$ cat src/rtl/fft_pkg.sv
// Shared definitions for the SDF FFT pipeline.
//   sdf_state_t : stage-controller FSM encoding
//   idx_w()     : bits needed to index a delay line of the given depth
//   cnt_w()     : bits for a sample counter spanning one full butterfly (2*depth)
package fft_pkg;

  typedef enum logic [1:0] {
    IDLE  = 2'd0,
    RUN   = 2'd1,
    FLUSH = 2'd2
  } sdf_state_t;

  function automatic int idx_w(input int depth);
    return $clog2(depth);
  endfunction

  function automatic int cnt_w(input int depth);
    return $clog2(2 * depth);
  endfunction

endpackage

$ cat src/rtl/sdf_stage_ctrl.sv
// Sequencer for one radix-2 single-path delay-feedback FFT stage.
// Tracks sample position against the free-running INDEX-deep delay line,
// enforces gap-free frames and drains the delay line after the last frame.
//
// Ports
//   clk        stage clock
//   rst        asynchronous, active-high reset
//   in_valid   sample present on the stage input
//   in_last    last sample of the stream (qualified by in_valid)
//   bf_sel     1 = butterfly half, 0 = fill half
//   out_sel    1 = output takes butterfly sum, 0 = twiddled delay-line output
//   out_valid  stage output valid
//   tw_addr    twiddle ROM address for the delay-line output sample
//   busy       controller not idle
//   done       one-cycle pulse after the final flush cycle
//   err        one-cycle pulse after a protocol violation
//
// state | meaning
// IDLE  | waiting for the first sample of a stream
// RUN   | accepting contiguous samples, cnt tracks position in the frame
// FLUSH | no input, draining the last frame's diffs for INDEX cycles
module sdf_stage_ctrl
  import fft_pkg::*;
#(
  parameter int INDEX     = 16,
  parameter int TW_STRIDE = 1,
  parameter int TW_AW     = 4
) (
  input  logic             clk,
  input  logic             rst,
  input  logic             in_valid,
  input  logic             in_last,
  output logic             bf_sel,
  output logic             out_sel,
  output logic             out_valid,
  output logic [TW_AW-1:0] tw_addr,
  output logic             busy,
  output logic             done,
  output logic             err
);

  localparam int IW = idx_w(INDEX);
  localparam int CW = cnt_w(INDEX);
  // Product width wide enough to hold (INDEX-1)*TW_STRIDE before truncation.
  localparam int PW = IW + $clog2(TW_STRIDE) + 1;

  localparam logic [CW-1:0] CNT_FRAME_LAST = CW'(2 * INDEX - 1);
  localparam logic [CW-1:0] CNT_FLUSH_LAST = CW'(INDEX - 1);

  sdf_state_t    state, state_nxt;
  logic [CW-1:0] cnt, cnt_nxt;
  logic          primed, primed_nxt;
  logic          done_nxt, err_nxt;

  logic          ph;
  logic [PW-1:0] tw_prod;

  assign ph      = cnt[IW];
  assign tw_prod = PW'(cnt[IW-1:0]) * PW'(TW_STRIDE);

  always_ff @(posedge clk or posedge rst) begin
    if (rst) begin
      state  <= IDLE;
      cnt    <= '0;
      primed <= 1'b0;
      done   <= 1'b0;
      err    <= 1'b0;
    end else begin
      state  <= state_nxt;
      cnt    <= cnt_nxt;
      primed <= primed_nxt;
      done   <= done_nxt;
      err    <= err_nxt;
    end
  end

  always_comb begin
    state_nxt  = state;
    cnt_nxt    = cnt;
    primed_nxt = primed;
    done_nxt   = 1'b0;
    err_nxt    = 1'b0;
    bf_sel     = 1'b0;
    out_sel    = 1'b0;
    out_valid  = 1'b0;
    busy       = 1'b0;

    case (state)
      IDLE: begin
        if (in_valid) begin
          if (in_last) begin
            // A one-sample stream can never complete a butterfly.
            err_nxt = 1'b1;
          end else begin
            // This sample occupies cnt=0; the next one is cnt=1.
            state_nxt = RUN;
            cnt_nxt   = CW'(1);
          end
        end
      end

      RUN: begin
        busy = 1'b1;
        if (!in_valid) begin
          err_nxt    = 1'b1;
          state_nxt  = IDLE;
          cnt_nxt    = '0;
          primed_nxt = 1'b0;
        end else begin
          bf_sel    = ph;
          out_sel   = ph;
          // Fill half carries the previous frame's diffs once one frame is in.
          out_valid = ph | primed;
          if (in_last) begin
            if (cnt == CNT_FRAME_LAST) begin
              state_nxt = FLUSH;
              cnt_nxt   = '0;
            end else begin
              err_nxt    = 1'b1;
              state_nxt  = IDLE;
              cnt_nxt    = '0;
              primed_nxt = 1'b0;
            end
          end else begin
            cnt_nxt = cnt + CW'(1);
            if (cnt == CNT_FRAME_LAST) begin
              primed_nxt = 1'b1;
            end
          end
        end
      end

      FLUSH: begin
        busy      = 1'b1;
        out_valid = 1'b1;
        if (in_valid) begin
          err_nxt = 1'b1;
        end
        if (cnt == CNT_FLUSH_LAST) begin
          done_nxt   = 1'b1;
          state_nxt  = IDLE;
          cnt_nxt    = '0;
          primed_nxt = 1'b0;
        end else begin
          cnt_nxt = cnt + CW'(1);
        end
      end

      default: begin
        state_nxt  = IDLE;
        cnt_nxt    = '0;
        primed_nxt = 1'b0;
      end
    endcase

    // Address only matters while a twiddled diff is leaving the delay line.
    tw_addr = (out_valid && !out_sel) ? TW_AW'(tw_prod) : '0;
  end

endmodule

$ cat config.mk
export PLATFORM = ihp-sg13g2
export DESIGN_NAME = sdf_stage_ctrl
export DESIGN_NICKNAME = d
export VERILOG_FILES = /design/src/rtl/fft_pkg.sv /design/src/rtl/sdf_stage_ctrl.sv
export SDC_FILE = /design/constraint.sdc
export NUM_CORES = 1
export LEC_CHECK = 0
export BUFFER_PORTS_ARGS = -buffer_cell sg13g2_buf_1
export CORE_AREA = 20 20 83 86
export CTS_CLUSTER_SIZE = 5
export DETAILED_ROUTE_END_ITERATION = 10
export DIE_AREA = 0 0 103 106
export PLACE_DENSITY = 0.49
export REMOVE_ABC_BUFFERS = 1
export SLEW_MARGIN = 20
export SYNTH_ARGS = -nofsm -noshare
export SYNTH_HDL_FRONTEND = slang
export SYNTH_SLANG_ARGS = --single-unit
$ cat constraint.sdc
create_clock -name clk -period 2.1 [get_ports clk]
set_clock_uncertainty 0.2 [all_clocks]
set_input_delay 0 -clock clk [delete_from_list [all_inputs] [get_ports clk]]
set_output_delay 0 -clock clk [all_outputs]
set_load 0.05 [all_outputs]
==> results of run 1 <==
## through the flow
step	utilization	cell area [um^2]	power [uW]	hold WS, ns	cells
3_3_place_gp	0.311	1170	315	0.0471	85
3_5_place_dp	0.311	1170	315	0.0399	85
4_1_cts	0.335	1260	380	0.145	92
2_1_floorplan	-	1060	303	-0.0949	69
5_1_grt	0.335	1260	389	0.155	92
6_report	0.335	1260	378	0.142	92
## metal layers
metal / global-route usage / vias up / part of all wire
Metal1: - / 289 / -
Metal2: 0.0653 / 244 / 0.50
Metal3: 0.0481 / 8 / 0.49
Metal4: 0 / 0 / 0.011
Metal5: 0 / - / 0
## worst max path at each step
stage / from / to / slack, ns / depth (start not counted)
floorplan: state[0] / tw_addr[0] / 0.62 / 4
global placement: cnt[0] / primed / 0.84 / 4
detailed placement: state[0] / tw_addr[2] / 0.83 / 6
CTS: cnt[0] / state[1] / 0.64 / 4
global route: cnt[0] / state[1] / 0.55 / 4
finish: cnt[0] / state[1] / 0.65 / 4
## cells in the mapped netlist
master and instances:
a21o_1 1, a221oi_1 2, and2_1 6, and2_2 1
and4_2 1, buf_1 1, buf_16 1, buf_8 1
dfrbpq_1 10, inv_1 5, mux2_1 1, nand2_1 7
nand2b_1 4, nand3_1 2, nand3b_1 1, nand4_1 3
nor2_1 5, nor2b_1 2, nor3_1 2, o21ai_1 10
or2_2 1, xnor2_1 3, xor2_1 2
## worst register-to-register path, stage delays in order (launching register included)
cell and delay, ns:
dfrbpq_1 0.29, nand4_1 0.27, o21ai_1 0.15, o21ai_1 0.06
dlygate4sd3_1 0.38
## sequential cells by signal (all words and copies together) (netlist names)
register / cells
err: 1
primed: 1
done: 1
cnt: 5
state: 2
## area by class of cell
| type | count | area, um^2 |
|---|---|---|
| clock buffer | 3 | 27.2 |
| fill | 264 | 2510 |
| inverter | 5 | 27.2 |
| multi-input combinational | 54 | 539 |
| sequential | 10 | 490 |
| timing repair buffer | 20 | 181 |
## power by group
part           total (uW)  switching (uW)  internal [uW]
combinational        36.4            19.6           16.8
sequential            278            9.83            268
clock                64.3            35.8           28.4
## logic make-up after synthesis
kind of cell | Yosys count | synth area share
buf+inv | 8 | 0.0913
flops | 10 | 0.433
xor+xnor | 5 | 0.0641
mux | 1 | 0.0160
compound gates | 13 | 0.117
simple gates | 35 | 0.279
## repair_timing
action / in CTS / in global routing
hold buffers: 4 / 0
endpoints found under the setup margin: 0 / 0
setup buffers: 0 / 0
hold endpoints to repair: 8 / 0
## cell usage in the layout (no fill, tap or decap)
| cell type | Yosys | final |
|---|---|---|
| dfrbpq_1 | 10 | 10 |
| nor2b_1 | 2 | 2 |
| nor3_1 | 2 | 2 |
| and2_1 | 6 | 6 |
| xor2_1 | 2 | 2 |
| dlygate4sd3_1 | 0 | 4 |
| xnor2_1 | 3 | 3 |
| nand2_1 | 7 | 7 |
| nand2b_1 | 4 | 4 |
| buf_1 | 1 | 16 |
| nor2_1 | 5 | 5 |
| nand3_1 | 2 | 2 |
| or2_2 | 1 | 1 |
| nand4_1 | 3 | 3 |
| buf_2 | 0 | 3 |
| a21o_1 | 1 | 1 |
| a221oi_1 | 2 | 2 |
| and2_2 | 1 | 1 |
| o21ai_1 | 10 | 10 |
| nand3b_1 | 1 | 1 |
| inv_1 | 5 | 5 |
| mux2_1 | 1 | 1 |
| and4_2 | 1 | 1 |
==> impl_metrics.csv, run 1 <==
group,metric,value,unit
status,status,"complete, no violations",
clock_network,clockBufferDepth,2,
synthesis,yosys-top-cells-area,"dfrbpq_1, o21ai_1, and2_1",
setup_path,critPathKind,"flip-flop to flip-flop",
global_routing,overflow,0,
setup_path,max_stage_delay,0.38,ns
placement,pre_cts_ws,0.826,ns
run,cap_viol_max_count,0,
floorplanning,ios,14,
placement,hpwl,1590,um
placement,io_buffers,13,
setup_path,cp_slowest_cell,"dlygate4sd3_1",
floorplanning,die_h,106,um
drt,detail_route.wl_per_cell,21.6,um
setup_path,cp-start-kind,"flip-flop",
floorplanning,chipWidth,103,um
global_routing,antenna_found_initial,0,
worst_hold_path,hold_end,"primed",
synthesis,synth_seq_cells,10,
floorplanning,tapCellCount,0,
drt,wl_metal4,21,um
timing,grt_setup_unrepaired,"no",
worst_hold_path,whs_path_depth,1,
setup_path,ff2ff_path_depth,4,
clock_network,htreeDepth,1,
setup_path,r2r_end,"state[1]",
setup_path,timing.rr.start,"cnt[0]",
floorplanning,coreArea,3770,um^2
clock_network,clock_latency,0.15,ns
setup_path,arrival,1.30,ns
drt,metal2_length,996,um
floorplanning,die_area,10900,um^2
synthesis,synth_cells,72,
timing,setup_viol,0,
clock_network,cts_tree,"done",
synthesis,yosysTopAreaCell,"dfrbpq_1",
timing,slew-limit-headroom,0.906,
global_routing,track_usage,0.0277,
pwr,ir_drop,0.865,mV
clock_network,cts_root_buf,"buf_2",
global_routing,grt_max_degree,9,
timing,fin_ws,0.647,ns
final_layout,finalNetCount,98,
final_layout,drive_above_1_share,0.0652,
timing,max_freq,688,MHz
global_routing,grt_pass1_vias,572,
synthesis,netlist_area,1130,um^2
clock_network,clk_pin_slew_worst_paths,0.06,ns
floorplanning,rows,16,
clock_network,numCtsBuffers,3,
timing,finalHoldViolCount,0,
timing,tns,0,ns
worst_hold_path,hold_path.startpoint,"primed",
drt,vias,541,
pwr,power.density,299,nW/um^2
clock_network,post_cts_resized,0,
drt,postRouteAntennaNets,0,
floorplanning,start_util,0.300,
drt,finalWirelength,1990,um
synthesis,yosysSeqAreaShare,0.433,
setup_path,path_common_cell,"o21ai_1",
drt,viasPerCell,5.88,
clock_network,clock-sinks,10,
setup_path,path_cells,"nand4_1, o21ai_1, o21ai_1, dlygate4sd3_1",
timing,finalCritPeriodShare,0.692,
timing,drv_fanout,0,
drt,drtIter0Drc,34,
drt,wl_metal3,972,um
setup_path,crit_family,"buffers and inverters",
global_routing,grt_pass1_wl,3390,um
synthesis,avgSynthCellArea,15.7,um^2
final_layout,antenna_cells,0,
setup_path,crit_path_max_fanout,8,
placement,globalplace.congestion,0.528,
timing,slew_viol_final,0,
worst_hold_path,hp-class,"flip-flop to flip-flop",
setup_path,crit_required,1.94,ns
setup_path,r2r_slack,0.65,ns
timing,tightestPinTransition,0.237,ns
drt,firstDrtPassIters,4,
timing,fin_crit,1.45,ns
final_layout,syn_to_final_growth,11.7,%
setup_path,critPathCaptureType,"flip-flop",
synthesis,yosys_warnings,1,
drt,drc,0,
synthesis,synthDistinctLibCells,23,
synthesis,synth_top_area_frac,0.433,
pwr,leakage,0.159,uW
setup_path,cp_num_buf_inv,1,
Power figures use the tool's default switching activity.
==> run 2: changes to the inputs <==
--- a/config.mk
+++ b/config.mk
@@ -10,7 +10,7 @@
 export CTS_CLUSTER_SIZE = 5
 export DETAILED_ROUTE_END_ITERATION = 10
 export DIE_AREA = 0 0 103 106
-export PLACE_DENSITY = 0.49
+export PLACE_DENSITY = 0.51
 export REMOVE_ABC_BUFFERS = 1
 export SLEW_MARGIN = 20
 export SYNTH_ARGS = -nofsm -noshare
==> constraint.sdc (replaced) <==
create_clock -name clk -period 1.3 [get_ports clk]
set_clock_uncertainty 0.2 [all_clocks]
set_input_delay 0 -clock clk [delete_from_list [all_inputs] [get_ports clk]]
set_output_delay 0 -clock clk [all_outputs]
set_load 0.05 [all_outputs]
==> impl_metrics.csv, run 2 (synthesized netlist as in run 1, its figures left out) <==
group,metric,value,unit
status,status,"complete, but fails checks",
status,violations,"negative hold slack",
timing,max_freq,817,MHz
clock_network,cts_tree,"done",
global_routing,grt_pass1_wl,3540,um
timing,finalHoldViolCount,1,
drt,vias,542,
floorplanning,tapCellCount,0,
timing,setup_viol,0,
floorplanning,ios,14,
pwr,ir_drop,2.70,mV
clock_network,clock-sinks,10,
setup_path,worst-path-stages,5,
worst_hold_path,whs_path_depth,4,
setup_path,path_cells,"nand3b_1, o21ai_1, and2_2, and2_1, buf_8",
timing,drv_fanout,0,
clock_network,clk_pin_slew_worst_paths,0.06,ns
setup_path,crit_required,1.10,ns
placement,hpwl,1660,um
placement,globalplace.congestion,0.473,
setup_path,cp_num_buf_inv,1,
timing,fin_ws,0.0760,ns
timing,worst_hold_slack,-0.000543,ns
drt,drc,0,
setup_path,cp-start-kind,"flip-flop",
floorplanning,rows,16,
drt,viasPerCell,5.59,
placement,placed_cell_area,1260,um^2
timing,fin_crit,1.22,ns
clock_network,htreeDepth,1,
drt,finalWirelength,2010,um
run,cap_viol_max_count,0,
global_routing,track_usage,0.0295,
global_routing,overflow,0,
final_layout,reg_top3,"cnt (5), state (2)",
floorplanning,die_area,10900,um^2
floorplanning,coreArea,3770,um^2
clock_network,cts_root_buf,"buf_2",
timing,slew-limit-headroom,0.910,
final_layout,final_cell_mix,"buf_1, o21ai_1, dfrbpq_1",
final_layout,finalNetCount,103,
timing,finalCritPeriodShare,0.942,
timing,tightestPinTransition,0.226,ns
global_routing,grt_pass1_vias,577,
final_layout,finalInstanceArea,1380,um^2
final_layout,regMostFlops,"cnt",
setup_path,cp_slowest_cell,"dfrbpq_1",
global_routing,grt_max_degree,9,
placement,io_buffers,13,
clock_network,clock_latency,0.15,ns
drt,firstDrtPassIters,4,
placement,pre_cts_ws,0.163,ns
worst_hold_path,hp-class,"primary input to flip-flop",
setup_path,critPathKind,"flip-flop to output port",
timing,tns,0,ns
timing,slew_viol_final,0,
drt,postRouteAntennaNets,0,
clock_network,clockBufferDepth,2,
setup_path,crit_family,"simple AND/OR/NAND/NOR gates",
final_layout,fin_cells,97,
setup_path,ff2ff_path_depth,4,
pwr,leakage,0.157,uW
placement,placed_cells,88,
final_layout,largest_register_ffs,5,
final_layout,antenna_cells,0,
setup_path,r2r_slack,0.14,ns
setup_path,max_stage_delay,0.25,ns
final_layout,layout_commonest_cell,"buf_1",
final_layout,drive_above_1_share,0.113,
floorplanning,die_h,106,um
drt,detail_route.wl_per_cell,20.7,um
setup_path,critPathCaptureType,"output port",
final_layout,syn_to_final_growth,21.6,%
floorplanning,start_util,0.300,
clock_network,numCtsBuffers,3,
setup_path,crit_path_max_fanout,8,
floorplanning,chipWidth,103,um
global_routing,antenna_found_initial,0,
pwr,power.density,449,nW/um^2
drt,drtIter0Drc,52,
final_layout,fill_cells,246,
setup_path,arrival,1.02,ns
## run 2: changes by cell type in the layout (fill, tap and decap cells not counted)
| cell | previous run | this run |
|---|---|---|
| buf_8 | 0 | 4 |
| dfrbpq_1 | 10 | 9 |
| dfrbpq_2 | 0 | 1 |
| dlygate4sd3_1 | 4 | 5 |
## run 2: layout make-up
| class | count | area, um^2 | share of cell area |
|---|---|---|---|
| flip-flops and latches | 10 | 492 | 0.357 |
| repair buffers | 25 | 292 | 0.212 |
| clock buffers | 3 | 27.2 | 0.0198 |
| inverters | 5 | 27.2 | 0.0198 |
| multi-input cells | 54 | 539 | 0.391 |
## run 2: metrics by stage
step | utilization | hold slack (ns) | power, uW
2_1_floorplan | - | -0.0949 | 490
3_3_place_gp | 0.334 | 0.0298 | 511
3_5_place_dp | 0.334 | 0.0301 | 511
4_1_cts | 0.358 | -0.0747 | 620
5_1_grt | 0.365 | 0.0312 | 643
6_report | 0.365 | -0.000543 | 618
## run 2: worst paths after layout
path / from / endpoint
min: in_valid / state[1]
min in group asynchronous: rst / state[0]
max in group asynchronous: rst / done
max reg2reg: cnt[2] / primed
max: state[0] / tw_addr[1]
min reg2reg: cnt[4] / done
## run 2: report_power, final
group	internal, uW	switching (uW)
sequential	433	7.73
clock	45.8	59.1
combinational	33.0	39.4
total	512	106
## run 2: timing repair
item                                    CTS  global route
hold endpoints to repair                  9             1
setup buffers                             0             1
resized for setup                         0             1
endpoints found under the setup margin    0             6
hold buffers                              4             1
## run 2: worst reg2reg max path: cells and delay by family (launching register included)
kind             cells  stage delay, ns
AND/OR/NAND/NOR      3            0.44
multiplexers         1            0.16
flip-flops           1            0.25
## run 2: layer usage
metal | share of wire | global-route usage | wire length [um] | vias up
Metal1 | - | - | - | 301
Metal2 | 0.56 | 0.0791 | 1120 | 228
Metal4 | 0.044 | 0.00368 | 88 | 0
Metal3 | 0.40 | 0.0415 | 800 | 13
Metal5 | 0 | 0 | 0 | -
